File: src/rtl/ram_arb_ctrl_if.sv
// Requester and RAM-side signal bundle for ram_arb_ctrl.
// slave is the arbiter's view of the bundle; master is the environment's view.
interface ram_arb_ctrl_if #(
    parameter int unsigned AW = 4,
    parameter int unsigned DW = 8
);
    logic          req0;
    logic          we0;
    logic [AW-1:0] addr0;
    logic [DW-1:0] wdata0;
    logic          gnt0;
    logic [DW-1:0] rdata0;
    logic          rvalid0;

    logic          req1;
    logic          we1;
    logic [AW-1:0] addr1;
    logic [DW-1:0] wdata1;
    logic          gnt1;
    logic [DW-1:0] rdata1;
    logic          rvalid1;

    logic          init_done;
    logic          ram_cs;
    logic          ram_we;
    logic [AW-1:0] ram_addr;
    logic [DW-1:0] ram_din;
    logic [DW-1:0] ram_dout;

    modport slave (
        input  req0, we0, addr0, wdata0, req1, we1, addr1, wdata1, ram_dout,
        output gnt0, rdata0, rvalid0, gnt1, rdata1, rvalid1,
        output init_done, ram_cs, ram_we, ram_addr, ram_din
    );

    modport master (
        output req0, we0, addr0, wdata0, req1, we1, addr1, wdata1, ram_dout,
        input  gnt0, rdata0, rvalid0, gnt1, rdata1, rvalid1,
        input  init_done, ram_cs, ram_we, ram_addr, ram_din
    );
endinterface

File: src/rtl/ram_arb_ctrl.sv
// Two-port round-robin arbiter/sequencer for a single-port synchronous RAM.
// Zeroes the whole RAM after reset, then serves one CS/WE access per grant.
module ram_arb_ctrl #(
    parameter int unsigned AW = 4,
    parameter int unsigned DW = 8
) (
    input logic           clk,
    input logic           rst,
    ram_arb_ctrl_if.slave bus
);
    typedef enum logic [1:0] {StClear, StIdle, StIssue, StRdata} state_e;

    state_e        state_q, state_d;
    logic [AW:0]   clr_cnt_q, clr_cnt_d;
    logic          last_q, last_d;
    logic          sel_q, sel_d;
    logic          we_q, we_d;
    logic          gnt0_q, gnt0_d;
    logic          gnt1_q, gnt1_d;
    logic          rvalid0_q, rvalid0_d;
    logic          rvalid1_q, rvalid1_d;
    logic [DW-1:0] rdata0_q, rdata0_d;
    logic [DW-1:0] rdata1_q, rdata1_d;
    logic          init_done_q, init_done_d;
    logic          ram_cs_q, ram_cs_d;
    logic          ram_we_q, ram_we_d;
    logic [AW-1:0] ram_addr_q, ram_addr_d;
    logic [DW-1:0] ram_din_q, ram_din_d;

    logic pick;

    // On contention the port that did not win last time goes next.
    assign pick = (bus.req0 && bus.req1) ? ~last_q : bus.req1;

    always_comb begin
        state_d     = state_q;
        clr_cnt_d   = clr_cnt_q;
        last_d      = last_q;
        sel_d       = sel_q;
        we_d        = we_q;
        gnt0_d      = 1'b0;
        gnt1_d      = 1'b0;
        rvalid0_d   = 1'b0;
        rvalid1_d   = 1'b0;
        rdata0_d    = rdata0_q;
        rdata1_d    = rdata1_q;
        init_done_d = init_done_q;
        ram_cs_d    = 1'b0;
        ram_we_d    = 1'b0;
        ram_addr_d  = ram_addr_q;
        ram_din_d   = ram_din_q;

        case (state_q)
            StClear: begin
                // Counter MSB set means every location has been written.
                if (clr_cnt_q[AW]) begin
                    init_done_d = 1'b1;
                    state_d     = StIdle;
                end else begin
                    ram_cs_d   = 1'b1;
                    ram_we_d   = 1'b1;
                    ram_addr_d = clr_cnt_q[AW-1:0];
                    ram_din_d  = '0;
                    clr_cnt_d  = clr_cnt_q + (AW+1)'(1);
                end
            end
            StIdle: begin
                if (bus.req0 || bus.req1) begin
                    sel_d      = pick;
                    last_d     = pick;
                    we_d       = pick ? bus.we1 : bus.we0;
                    gnt0_d     = ~pick;
                    gnt1_d     = pick;
                    ram_cs_d   = 1'b1;
                    ram_we_d   = pick ? bus.we1 : bus.we0;
                    ram_addr_d = pick ? bus.addr1 : bus.addr0;
                    ram_din_d  = pick ? bus.wdata1 : bus.wdata0;
                    state_d    = StIssue;
                end
            end
            StIssue: begin
                state_d = we_q ? StIdle : StRdata;
            end
            StRdata: begin
                if (sel_q) begin
                    rdata1_d  = bus.ram_dout;
                    rvalid1_d = 1'b1;
                end else begin
                    rdata0_d  = bus.ram_dout;
                    rvalid0_d = 1'b1;
                end
                state_d = StIdle;
            end
            default: state_d = StClear;
        endcase
    end

    always_ff @(posedge clk or posedge rst) begin
        if (rst) begin
            state_q     <= StClear;
            clr_cnt_q   <= '0;
            last_q      <= 1'b1;
            sel_q       <= 1'b0;
            we_q        <= 1'b0;
            gnt0_q      <= 1'b0;
            gnt1_q      <= 1'b0;
            rvalid0_q   <= 1'b0;
            rvalid1_q   <= 1'b0;
            rdata0_q    <= '0;
            rdata1_q    <= '0;
            init_done_q <= 1'b0;
            ram_cs_q    <= 1'b0;
            ram_we_q    <= 1'b0;
            ram_addr_q  <= '0;
            ram_din_q   <= '0;
        end else begin
            state_q     <= state_d;
            clr_cnt_q   <= clr_cnt_d;
            last_q      <= last_d;
            sel_q       <= sel_d;
            we_q        <= we_d;
            gnt0_q      <= gnt0_d;
            gnt1_q      <= gnt1_d;
            rvalid0_q   <= rvalid0_d;
            rvalid1_q   <= rvalid1_d;
            rdata0_q    <= rdata0_d;
            rdata1_q    <= rdata1_d;
            init_done_q <= init_done_d;
            ram_cs_q    <= ram_cs_d;
            ram_we_q    <= ram_we_d;
            ram_addr_q  <= ram_addr_d;
            ram_din_q   <= ram_din_d;
        end
    end

    assign bus.gnt0      = gnt0_q;
    assign bus.gnt1      = gnt1_q;
    assign bus.rvalid0   = rvalid0_q;
    assign bus.rvalid1   = rvalid1_q;
    assign bus.rdata0    = rdata0_q;
    assign bus.rdata1    = rdata1_q;
    assign bus.init_done = init_done_q;
    assign bus.ram_cs    = ram_cs_q;
    assign bus.ram_we    = ram_we_q;
    assign bus.ram_addr  = ram_addr_q;
    assign bus.ram_din   = ram_din_q;
endmodule

File: src/flat_wrapper.sv
// flat-port wrapper written by rule: the top's interface ports become plain ports
module ram_arb_ctrl_flat 
#(
    parameter int unsigned AW = 4,
    parameter int unsigned DW = 8
)
  (clk, rst, bus_req0, bus_we0, bus_addr0, bus_wdata0, bus_req1, bus_we1, bus_addr1, bus_wdata1, bus_ram_dout, bus_gnt0, bus_rdata0, bus_rvalid0, bus_gnt1, bus_rdata1, bus_rvalid1, bus_init_done, bus_ram_cs, bus_ram_we, bus_ram_addr, bus_ram_din);
  ram_arb_ctrl_if #(.AW(AW), .DW(DW)) bus_i ();
  input logic clk;
  input logic rst;
  input wire logic [$bits(bus_i.req0)-1:0] bus_req0;
  input wire logic [$bits(bus_i.we0)-1:0] bus_we0;
  input wire logic [$bits(bus_i.addr0)-1:0] bus_addr0;
  input wire logic [$bits(bus_i.wdata0)-1:0] bus_wdata0;
  input wire logic [$bits(bus_i.req1)-1:0] bus_req1;
  input wire logic [$bits(bus_i.we1)-1:0] bus_we1;
  input wire logic [$bits(bus_i.addr1)-1:0] bus_addr1;
  input wire logic [$bits(bus_i.wdata1)-1:0] bus_wdata1;
  input wire logic [$bits(bus_i.ram_dout)-1:0] bus_ram_dout;
  output wire logic [$bits(bus_i.gnt0)-1:0] bus_gnt0;
  output wire logic [$bits(bus_i.rdata0)-1:0] bus_rdata0;
  output wire logic [$bits(bus_i.rvalid0)-1:0] bus_rvalid0;
  output wire logic [$bits(bus_i.gnt1)-1:0] bus_gnt1;
  output wire logic [$bits(bus_i.rdata1)-1:0] bus_rdata1;
  output wire logic [$bits(bus_i.rvalid1)-1:0] bus_rvalid1;
  output wire logic [$bits(bus_i.init_done)-1:0] bus_init_done;
  output wire logic [$bits(bus_i.ram_cs)-1:0] bus_ram_cs;
  output wire logic [$bits(bus_i.ram_we)-1:0] bus_ram_we;
  output wire logic [$bits(bus_i.ram_addr)-1:0] bus_ram_addr;
  output wire logic [$bits(bus_i.ram_din)-1:0] bus_ram_din;
  assign bus_i.req0 = bus_req0;
  assign bus_i.we0 = bus_we0;
  assign bus_i.addr0 = bus_addr0;
  assign bus_i.wdata0 = bus_wdata0;
  assign bus_i.req1 = bus_req1;
  assign bus_i.we1 = bus_we1;
  assign bus_i.addr1 = bus_addr1;
  assign bus_i.wdata1 = bus_wdata1;
  assign bus_i.ram_dout = bus_ram_dout;
  assign bus_gnt0 = bus_i.gnt0;
  assign bus_rdata0 = bus_i.rdata0;
  assign bus_rvalid0 = bus_i.rvalid0;
  assign bus_gnt1 = bus_i.gnt1;
  assign bus_rdata1 = bus_i.rdata1;
  assign bus_rvalid1 = bus_i.rvalid1;
  assign bus_init_done = bus_i.init_done;
  assign bus_ram_cs = bus_i.ram_cs;
  assign bus_ram_we = bus_i.ram_we;
  assign bus_ram_addr = bus_i.ram_addr;
  assign bus_ram_din = bus_i.ram_din;
  ram_arb_ctrl #(.AW(AW), .DW(DW)) u_core (.clk(clk), .rst(rst), .bus(bus_i));
endmodule
File: config.mk
export PLATFORM = asap7
export DESIGN_NAME = ram_arb_ctrl_flat
export DESIGN_NICKNAME = d
export VERILOG_FILES = /design/src/rtl/ram_arb_ctrl_if.sv /design/src/rtl/ram_arb_ctrl.sv /design/src/flat_wrapper.sv
export SDC_FILE = /design/constraint.sdc
export NUM_CORES = 1
export LEC_CHECK = 0
export ABC_AREA = 1
export ABC_CLOCK_PERIOD_IN_PS = 230
export BUFFER_PORTS_ARGS = -buffer_cell BUFx2_ASAP7_75t_R
export CAP_MARGIN = 20
export CORE_MARGIN = 1
export CORE_UTILIZATION = 45
export CORNER = BC
export CTS_CLUSTER_DIAMETER = 50
export CTS_CLUSTER_SIZE = 16
export DETAILED_ROUTE_END_ITERATION = 6
export PLACE_DENSITY = 0.7
export REMOVE_ABC_BUFFERS = 1
export SLEW_MARGIN = 20
export SYNTH_ARGS = -nofsm -noshare
export SYNTH_HDL_FRONTEND = slang
export SYNTH_SLANG_ARGS = --single-unit
File: constraint.sdc
# times in ps, capacitances in fF
create_clock -name clk -period 230 [get_ports clk]
set_input_delay 46 -clock clk [delete_from_list [all_inputs] [get_ports clk]]
set_output_delay 46 -clock clk [all_outputs]
set_load 0.5 [all_outputs]
==> impl_metrics.yaml, run 1 <==
critical_path:
  path_class: "reg2reg"
  cp.required_ps: 257
  worstPathArrival_ps: 216
  end_kind: "flip-flop"
  startpoint_type: "flip-flop"
  cp_max_fo: 10
synthesis:
  ys_types: 19
  synth_compound_area_share_pct: 16.5
  syn_area_um2: 33.8
  synth_comb_area_leader: "simple AND/OR/NAND/NOR gates"
  synthSimpleGateAreaFrac_pct: 20.4
  yosys_register_bits: 45
  syn_avg_cell_area_um2: 0.136
  synth-xor-area-share_pct: 1.90
  synth-seq-area-share_pct: 50.5
  synthAdderAreaFrac_pct: 0
  synthCells: 248
  yosysWarnings: 1
run:
  drv_cap: 0
clock_tree:
  htreeDepth: 2
  clock_path_buffers: 2
  numClockSinks: 45
  path_clk_slew_ps: 31
  cts_setup_buffers: 0
  cts_root_buf: "BUFx2"
  cts-resized-gates: 0
  holdBufCountCts: 0
  cts_buffers: 5
  clk_latency_ps: 41
  cts_tree: "built"
route:
  num_vias: 2273
  ant_nets: 0
  drtIter0Drc: 25
  wl_per_cell_um: 1.36
  firstDrtPassIters: 2
  drc_errors: 0
  avgViaCountPerCell: 5.26
  wl_um: 589
place:
  gp_congestion: 0.516
  dp_hpwl_um: 474
  io_buffers: 72
sta:
  drv_slew: 0
  worstMarginPinSlew_ps: 113
  slew_headroom_pct: 64.6
  hold_violations: 0
  fin_crit_sh_pct: 82.4
  fin_skew_ps: 4.49
  rsz0062_at_grt: "false"
  hold-worst-slack_ps: 15.2
  fmax_mhz: 5270
  finalSetupViolCount: 0
  post-route-min-period_ps: 190
  fin_tns_setup_ps: 0
global_route:
  grt_use_total_pct: 6.83
  grt_pass1_vias: 2231
  grt_max_degree: 23
  grt-ovfl-total: 0
  grt_pass1_wl_um: 1010
final_layout:
  n_antenna_cell: 0
  area_delta_synth_final_pct: 28.2
  drive_gt1_share_pct: 27.0
  final_nets: 407
die:
  io-pin-count: 73
  design.core.area_um2: 72.3
  start_util_pct: 46.7
  rows: 31
  die_area_um2: 114
  die_h_um: 10.7
  die_w_um: 10.7
run_status:
  status: "finished clean"
worst_hold_path:
  hp-class: "in2reg"
power:
  power_density_nw_per_um2: 32700
  leakage_nw: 18.7
  peakVddDrop_mv: 7.84
area by class of cell:
type | count | area, um^2
Multi-Input combinational cell | 129 | 13.1
Clock inverter | 2 | 0.160
Fill cell | 439 | 29.0
Inverter | 65 | 2.93
Clock buffer | 6 | 0.539
Tie cell | 45 | 1.97
Tap cell | 62 | 1.81
Timing Repair Buffer | 78 | 5.77
Sequential cell | 45 | 17.1
cell families (layout without fill, tap and decap cells):
family | count (synthesis) | count (layout)
buf+inv | 73 | 151
flops | 45 | 45
other cells | 1 | 45
xor+xnor | 4 | 4
compound gates | 53 | 53
simple gates | 72 | 72
Yosys cell counts:
library cell	instances	area, um^2
BUFx2	2	0.146
AO21x1	21	1.84
XOR2x2	4	0.642
INVx3	1	0.0729
BUFx3	6	0.525
TIEHIx1	1	0.0437
NAND2x1	30	2.62
AND2x2	2	0.175
INVx2	1	0.0583
AOI21x1	12	1.40
NOR2x1	26	2.27
NOR3x1	4	0.642
INVx1	62	2.71
AND3x1	5	0.437
DFFASRHQNx1	45	17.1
NAND2x2	2	0.292
OAI21x1	20	2.33
INVx4	1	0.0875
NOR2x2	3	0.437
stage by stage:
step           setup WS, ps  area [um^2]  cells  util, %  power [mW]
3_5_place_dp           43.5         42.6    424     59.0        1.28
4_1_cts                41.3         43.3    432     59.9        1.43
2_1_floorplan          29.0         35.1    284        -        1.09
6_report               40.4         43.3    432     59.9        1.42
3_3_place_gp           48.0         42.6    424     59.0        1.27
5_1_grt                32.0         43.3    432     59.9        1.48
placed cells by master, fill, tap and decap left out, drive strengths merged:
master      n
AND2        2
AOI21      12
DFFASRHQN  45
OAI21      20
AND3        5
AO21       21
TIEHI      45
INV        67
XOR2        4
BUF        84
NOR2       29
NAND2      32
NOR3        4
sequential cells by signal, summed over array words and instances, names as in the netlist:
name,cells
u_core.bus.ram_din,8
u_core.bus.rdata0,8
u_core.bus.rdata1,8
u_core.clr_cnt_q,5
u_core.bus.ram_addr,4
u_core.state_q,2
u_core.bus.gnt0,1
u_core.bus.gnt1,1
u_core.bus.init_done,1
u_core.bus.ram_cs,1
u_core.bus.ram_we,1
u_core.bus.rvalid0,1
u_core.bus.rvalid1,1
u_core.last_q,1
u_core.sel_q,1
u_core.we_q,1
critical path, stage by stage (launching register included):
cell and delay, ps:
DFFASRHQNx1 63, NAND2x2 28, NOR2x2 28, NOR2x2 30
NAND2x1 13, OAI21x1 7
per-layer routing:
layer	global-route usage (%)	up-vias	routed length, um
M5	2.06	0	19
M4	4.04	28	75
M6	0	0	0
M1	-	928	-
M2	14.4	1195	223
M3	13.2	122	271
M7	0	-	0
path summary, 6_finish.rpt:
check	startpoint	endpoint	slack, ps	cells past startpoint
max in group asynchronous	rst	u_core.clr_cnt_q[4]	145	3
hold reg to reg	u_core.last_q	u_core.last_q	41	1
setup / recovery	u_core.state_q[1]	u_core.bus.ram_din[6]	40	5
setup reg to reg	u_core.state_q[1]	u_core.bus.ram_din[6]	40	5
min in group asynchronous	rst	u_core.bus.ram_addr[1]	20	2
hold / removal	bus_ram_dout[6]	u_core.bus.rdata1[6]	15	2
where the power goes:
part           switching [mW]  internal, mW  total (mW)
Sequential             0.0879         0.463       0.551
Clock                  0.0974        0.0548       0.152
Combinational           0.390         0.322       0.712
(Power assumes the default switching activity.)
==> run 2: changes to the inputs <==
ABC_AREA = 0   (was 1)
ABC_CLOCK_PERIOD_IN_PS = 168   (was 230)
PLACE_DENSITY = 0.73   (was 0.7)
clock period = 168 ps   (was 230 ps; I/O delays follow)
==> run 2 against run 1 <==
  * Sequential power rose by 39%
  * Die area decreased by 3.9%
  * Area after synthesis down 4.7%
  * Maximum frequency rose by 15%
  * Utilization is 0.11 points higher
  * Synthesized cell count decreased by 13%
  * Total power is 37% higher
  * Via count is 5.6% higher
  * Critical path type unchanged
==> impl_metrics.yaml, run 2 <==
run_status:
  status: "finished clean"
final_layout:
  multi_input_area_um2: 12.0
  drive_gt1_share_pct: 45.1
  n_antenna_cell: 0
  final_common_cell: "BUFx2"
  final-seq-area_um2: 17.1
  final_cell_mix: "BUFx2 (78), DFFASRHQNx1 (45), TIEHIx1 (45), INVx1 (42)"
  area_delta_synth_final_pct: 31.5
  stdcell_count: 406
  nFillCells: 403
  final_nets: 382
power:
  power_density_nw_per_um2: 45700
  p_seq_share_pct: 39.7
  power_mw: 1.93
  combinationalPowerShare_pct: 49.3
  peakVddDrop_mv: 10.5
  p_int_mw: 1.27
  swShare_pct: 34.4
  clkPwrFrac_pct: 11.0
  leakage_nw: 20.0
  net-switching-power_mw: 0.665
sta:
  worstMarginPinSlew_ps: 63.4
  post-route-min-period_ps: 164
  hold_violations: 0
  fin_crit_sh_pct: 97.8
  drv_slew: 0
  fmax_mhz: 6090
  slew_headroom_pct: 80.2
  rsz0062_at_grt: "false"
  finalSetupViolCount: 0
  fin_skew_ps: 3.79
synthesis:
  ys_types: 25
  synth_comb_area_leader: "compound AO/OA/AOI/OAI gates"
  synthAdderAreaFrac_pct: 0
  yosys_register_bits: 45
  synthTopCellsByArea: "DFFASRHQNx1 (53%), INVx1 (5.7%), OA21x2 (5.7%), OR2x2 (4.9%), AND3x1 (4.3%)"
  yosysMostFrequentCell: "DFFASRHQNx1"
  synth_compound_area_share_pct: 20.7
  synthCells: 216
  yosysWarnings: 1
  ys.flop_type: "DFFASRHQNx1"
  syn_avg_cell_area_um2: 0.149
  async_flop_share_pct: 100
  synth-xor-area-share_pct: 1.49
  syn_area_um2: 32.2
  synth_top_area_cell: "DFFASRHQNx1"
  synth-seq-area-share_pct: 53.0
  yosysTopAreaCellShare_pct: 53.0
  synthSimpleGateAreaFrac_pct: 14.9
  yosys-top-cells-count: "DFFASRHQNx1 (45), INVx1 (42), OA21x2 (18), OR2x2 (18), AND3x1 (16)"
place:
  io_buffers: 72
  gp_congestion: 0.526
  placed_cells: 395
  dp_hpwl_um: 518
critical_path:
  cp.required_ps: 198
  critical-path-top-delay-family: "flip-flops"
  worst-r2r-setup-slack_ps: 4
  end_kind: "flip-flop"
  crit_path_cell_trace: "BUFx6f -> AO211x2 -> NAND2x1 -> OA31x2"
  regToRegStartpoint: "u_core.state_q[0]"
  crit_buf_inv: 1
  r2r-end: "u_core.bus.ram_addr[2]"
  slowest_delay_ps: 62
  startpoint_type: "flip-flop"
  path_class: "reg2reg"
  worstPathArrival_ps: 194
  cp_max_fo: 14
  reg2regPathDepth: 4
  critPathSlowestCell: "DFFASRHQNx1"
global_route:
  grt_pass1_wl_um: 1070
  grt_max_degree: 29
  grt-ovfl-total: 0
  grt_use_total_pct: 7.57
  grt_pass1_vias: 2377
die:
  io-pin-count: 73
  die_area_um2: 109
  start_util_pct: 45.7
  die_w_um: 10.5
  design.core.area_um2: 70.5
  die_h_um: 10.5
  rows: 31
route:
  wl_per_cell_um: 1.61
  drtIter0Drc: 28
  wl_um: 654
  ant_nets: 0
  avgViaCountPerCell: 5.91
  drc_errors: 0
  firstDrtPassIters: 2
  num_vias: 2400
clock_tree:
  clk_latency_ps: 40
  cts_root_buf: "BUFx2"
  path_clk_slew_ps: 30
  cts_buffers: 5
  clock_path_buffers: 2
  cts_tree: "built"
  numClockSinks: 45
  htreeDepth: 2
worst_hold_path:
  hp-class: "in2async"
run:
  drv_cap: 0
## run 2: metrics by stage
step | TNS (ps) | setup slack (ps) | hold WS, ps | util [%] | instance area, um^2
4_1_cts | 0 | 0.453 | 11.1 | 59.7 | 42.1
3_5_place_dp | 0 | 1.66 | 38.4 | 58.4 | 41.2
2_1_floorplan | -408 | -16.0 | 35.9 | - | 33.0
3_3_place_gp | 0 | 4.42 | 38.5 | 58.4 | 41.2
5_1_grt | 0 | 0.997 | 9.77 | 60.0 | 42.3
6_report | 0 | 3.69 | 11.1 | 60.0 | 42.3
## run 2: layout make-up
class | count | share of cell area [%]
Multi-Input combinational cell | 113 | 28.3
Clock inverter | 1 | 0.172
Tie cell | 45 | 4.65
Timing Repair Buffer | 89 | 16.2
Clock buffer | 6 | 1.41
Inverter | 45 | 4.75
Tap cell | 62 | 4.27
Sequential cell | 45 | 40.3
## run 2: timing repair
action,CTS,global route
hold buffers,1,0
setup buffers,1,2
endpoints found under the hold margin,3,0
gates resized for setup,0,0
endpoints found under the setup margin,5,5
gates cloned,0,0
## run 2: worst max path at each step
stage	start	end	slack (ps)	cells past startpoint
finish	u_core.state_q[0]	u_core.bus.ram_addr[2]	4	4
global route	u_core.state_q[0]	u_core.bus.ram_addr[2]	1	4
CTS	u_core.state_q[1]	u_core.bus.ram_addr[2]	0.5	4
detailed placement	u_core.state_q[0]	u_core.bus.ram_addr[2]	2	4
global placement	u_core.state_q[0]	u_core.bus.ram_addr[2]	4	4
floorplan	u_core.state_q[1]	u_core.clr_cnt_q[3]	-16	4
## run 2: power groups by stage
| stage | Combinational (mW) | Clock [mW] | Sequential [mW] |
|---|---|---|---|
| final | 0.953 | 0.213 | 0.767 |
| after global routing | 1.00 | 0.225 | 0.776 |
| after CTS | 0.932 | 0.216 | 0.778 |
| after detailed placement | 0.914 | 0 | 0.792 |
| after global placement | 0.903 | 0 | 0.791 |
| after floorplan | 0.591 | 0 | 0.816 |
## run 2: tightest hold or removal path, cell delays in order
cell	delay, ps
BUFx2	10
BUFx2	13
INVx1	20
## run 2: cell families (layout without fill, tap and decap cells)
logic type      Yosys count  count (layout)
xor+xnor                  3               3
simple gates             53              53
buf+inv                  57             141
flops                    45              45
other cells               1              45
compound gates           57              57
## run 2: layer usage
metal	global-route usage [%]	wire length, um	up-vias
M5	2.41	30	0
M1	-	-	912
M3	15.8	321	160
M4	3.42	79	40
M2	15.4	224	1288
M6	0	0	0
M7	0	0	-
==> run 3: changes to the inputs <==
PLACE_DENSITY = 0.74   (was 0.73)
SETUP_SLACK_MARGIN = 40.0   (was unset)
SKIP_CTS_REPAIR_TIMING = 1   (was unset)
==> run 3 against run 2 <==
  * First-iteration DRC count up 36%
  * Critical path depth is 1 higher
  * Die area unchanged
  * Cell area is 11% higher
  * Clock skew grew 0.26 ps
  * Count of clock-buffer cells in the layout up 1
  * Sequential power decreased by 2%
  * Total power rose by 17%
  * Critical path type unchanged
  * Largest cell class unchanged
  * Largest power group unchanged
==> impl_metrics.yaml, run 3 (synthesis gave the netlist of run 2 again) <==
power:
  p_seq_share_pct: 33.4
  leakage_nw: 24.5
  power_mw: 2.26
  p_int_mw: 1.51
  peakVddDrop_mv: 10.3
  swShare_pct: 33.0
  power_density_nw_per_um2: 48200
  combinationalPowerShare_pct: 57.4
  clkPwrFrac_pct: 9.1
  net-switching-power_mw: 0.744
route:
  ant_nets: 0
  avgViaCountPerCell: 5.71
  num_vias: 2520
  drtIter0Drc: 38
  wl_m2_um: 230
  wl_m4_um: 84
  wl_um: 683
  wl_m3_um: 343
  firstDrtPassIters: 3
  drc_errors: 0
  top_layer: "M5"
  wl_per_cell_um: 1.55
die:
  die_area_um2: 109
  die_h_um: 10.5
  rows: 31
  start_util_pct: 45.7
  io-pin-count: 73
  design.core.area_um2: 70.5
  die_w_um: 10.5
sta:
  fin_crit_sh_pct: 97.2
  setup_slack_ps: 4.64
  slew_headroom_pct: 72.9
  post-route-min-period_ps: 163
  fin_skew_ps: 4.05
  fmax_mhz: 6120
  drv_slew: 0
  worstMarginPinSlew_ps: 86.9
  rsz0062_at_grt: "true"
  finalSetupViolCount: 0
  hold_violations: 0
final_layout:
  nFillCells: 377
  area_delta_synth_final_pct: 45.5
  final_util_pct: 66.4
  drive_gt1_share_pct: 51.7
  stdcell_count: 441
  final_cell_mix: "BUFx3 (76), DFFASRHQNx1 (45), TIEHIx1 (45), BUFx2 (43), INVx1 (41)"
  final_nets: 416
  final_common_cell: "BUFx3"
  n_antenna_cell: 0
worst_hold_path:
  hp-class: "in2async"
critical_path:
  slowest_delay_ps: 56
  end_kind: "flip-flop"
  startpoint_type: "flip-flop"
  path_class: "reg2reg"
  critPathSlowestCell: "DFFASRHQNx1"
  crit_path_cell_trace: "BUFx3 -> NOR3x1 -> AO211x2 -> NAND2x1 -> OA31x2"
  cp_max_fo: 7
  cp.required_ps: 196
  worstPathArrival_ps: 191
global_route:
  grt_pass1_wl_um: 1010
  grt_pass1_vias: 2290
  grt_use_total_pct: 7.06
  grt-ovfl-total: 0
  grt_max_degree: 22
clock_tree:
  clock_path_buffers: 2
  cts_tree: "built"
  cts_buffers: 5
  path_clk_slew_ps: 30
  clk_latency_ps: 41
  cts_root_buf: "BUFx2"
  numClockSinks: 45
  htreeDepth: 2
run:
  drv_cap: 0
place:
  io_buffers: 72
  placed_cells: 397
  place_ws_ps: 0.628
  dp_hpwl_um: 493
  gp_congestion: 0.531
run_status:
  status: "finished clean"
-- run 3: cell count changes in the layout (fill, tap and decap cells not counted), sizes merged --
cell	before	now
AO211	1	2
BUF	95	128
INV	46	47
-- run 3: worst max-delay path, delay by kind of cell (launching register included) --
kind,cells,cell delay (ps)
DFF,1,56
AOI/OAI and AO/OA,2,50
and+or+nand+nor,2,22
buffers and inverters,1,21
-- run 3: layer usage --
| metal | vias up | GRT usage [%] |
|---|---|---|
| M7 | - | 0 |
| M6 | 0 | 0 |
| M5 | 0 | 2.37 |
| M4 | 35 | 3.09 |
| M3 | 166 | 13.9 |
| M2 | 1336 | 15.4 |
| M1 | 983 | - |
-- run 3: path summary, 6_finish.rpt --
kind,from,endpoint,slack (ps),depth (start not counted)
min,rst,u_core.bus.ram_din[0],7,2
max reg2reg,u_core.state_q[0],u_core.bus.ram_addr[3],5,5
min in group clk,bus_addr1[1],u_core.bus.ram_addr[1],15,3
max,u_core.state_q[0],u_core.bus.ram_addr[3],5,5
min reg2reg,u_core.sel_q,u_core.sel_q,41,1
max in group asynchronous,rst,u_core.clr_cnt_q[4],102,3
-- run 3: layout make-up --
cell class / instances / area, um^2 / area share [%]
repair inverters: 1 / 0.0583 / 0.125
inverters: 45 / 2.04 / 4.36
well taps: 62 / 1.81 / 3.86
multi-input cells: 114 / 12.7 / 27.1
clock inverters: 1 / 0.0729 / 0.156
tie cells: 45 / 1.97 / 4.20
repair buffers: 121 / 10.5 / 22.4
clock buffers: 7 / 0.612 / 1.31
flip-flops and latches: 45 / 17.1 / 36.4
-- run 3: power by group through the flow --
stage | clock [mW] | sequential (mW) | combinational, mW
2_1_floorplan | 0 | 0.816 | 0.591
3_3_place_gp | 0 | 0.792 | 0.908
3_5_place_dp | 0 | 0.792 | 0.916
4_1_cts | 0.207 | 0.779 | 0.919
5_1_grt | 0.217 | 0.762 | 1.35
6_report | 0.206 | 0.754 | 1.30
-- run 3: through the flow --
step	TNS (ps)	instance area, um^2	hold slack (ps)
floorplan	-408	33.0	35.9
global placement	0	41.4	38.2
detailed placement	0	41.4	38.3
CTS	-20.9	42.1	6.91
global route	-0.545	46.8	6.52
finish	0	46.8	7.26
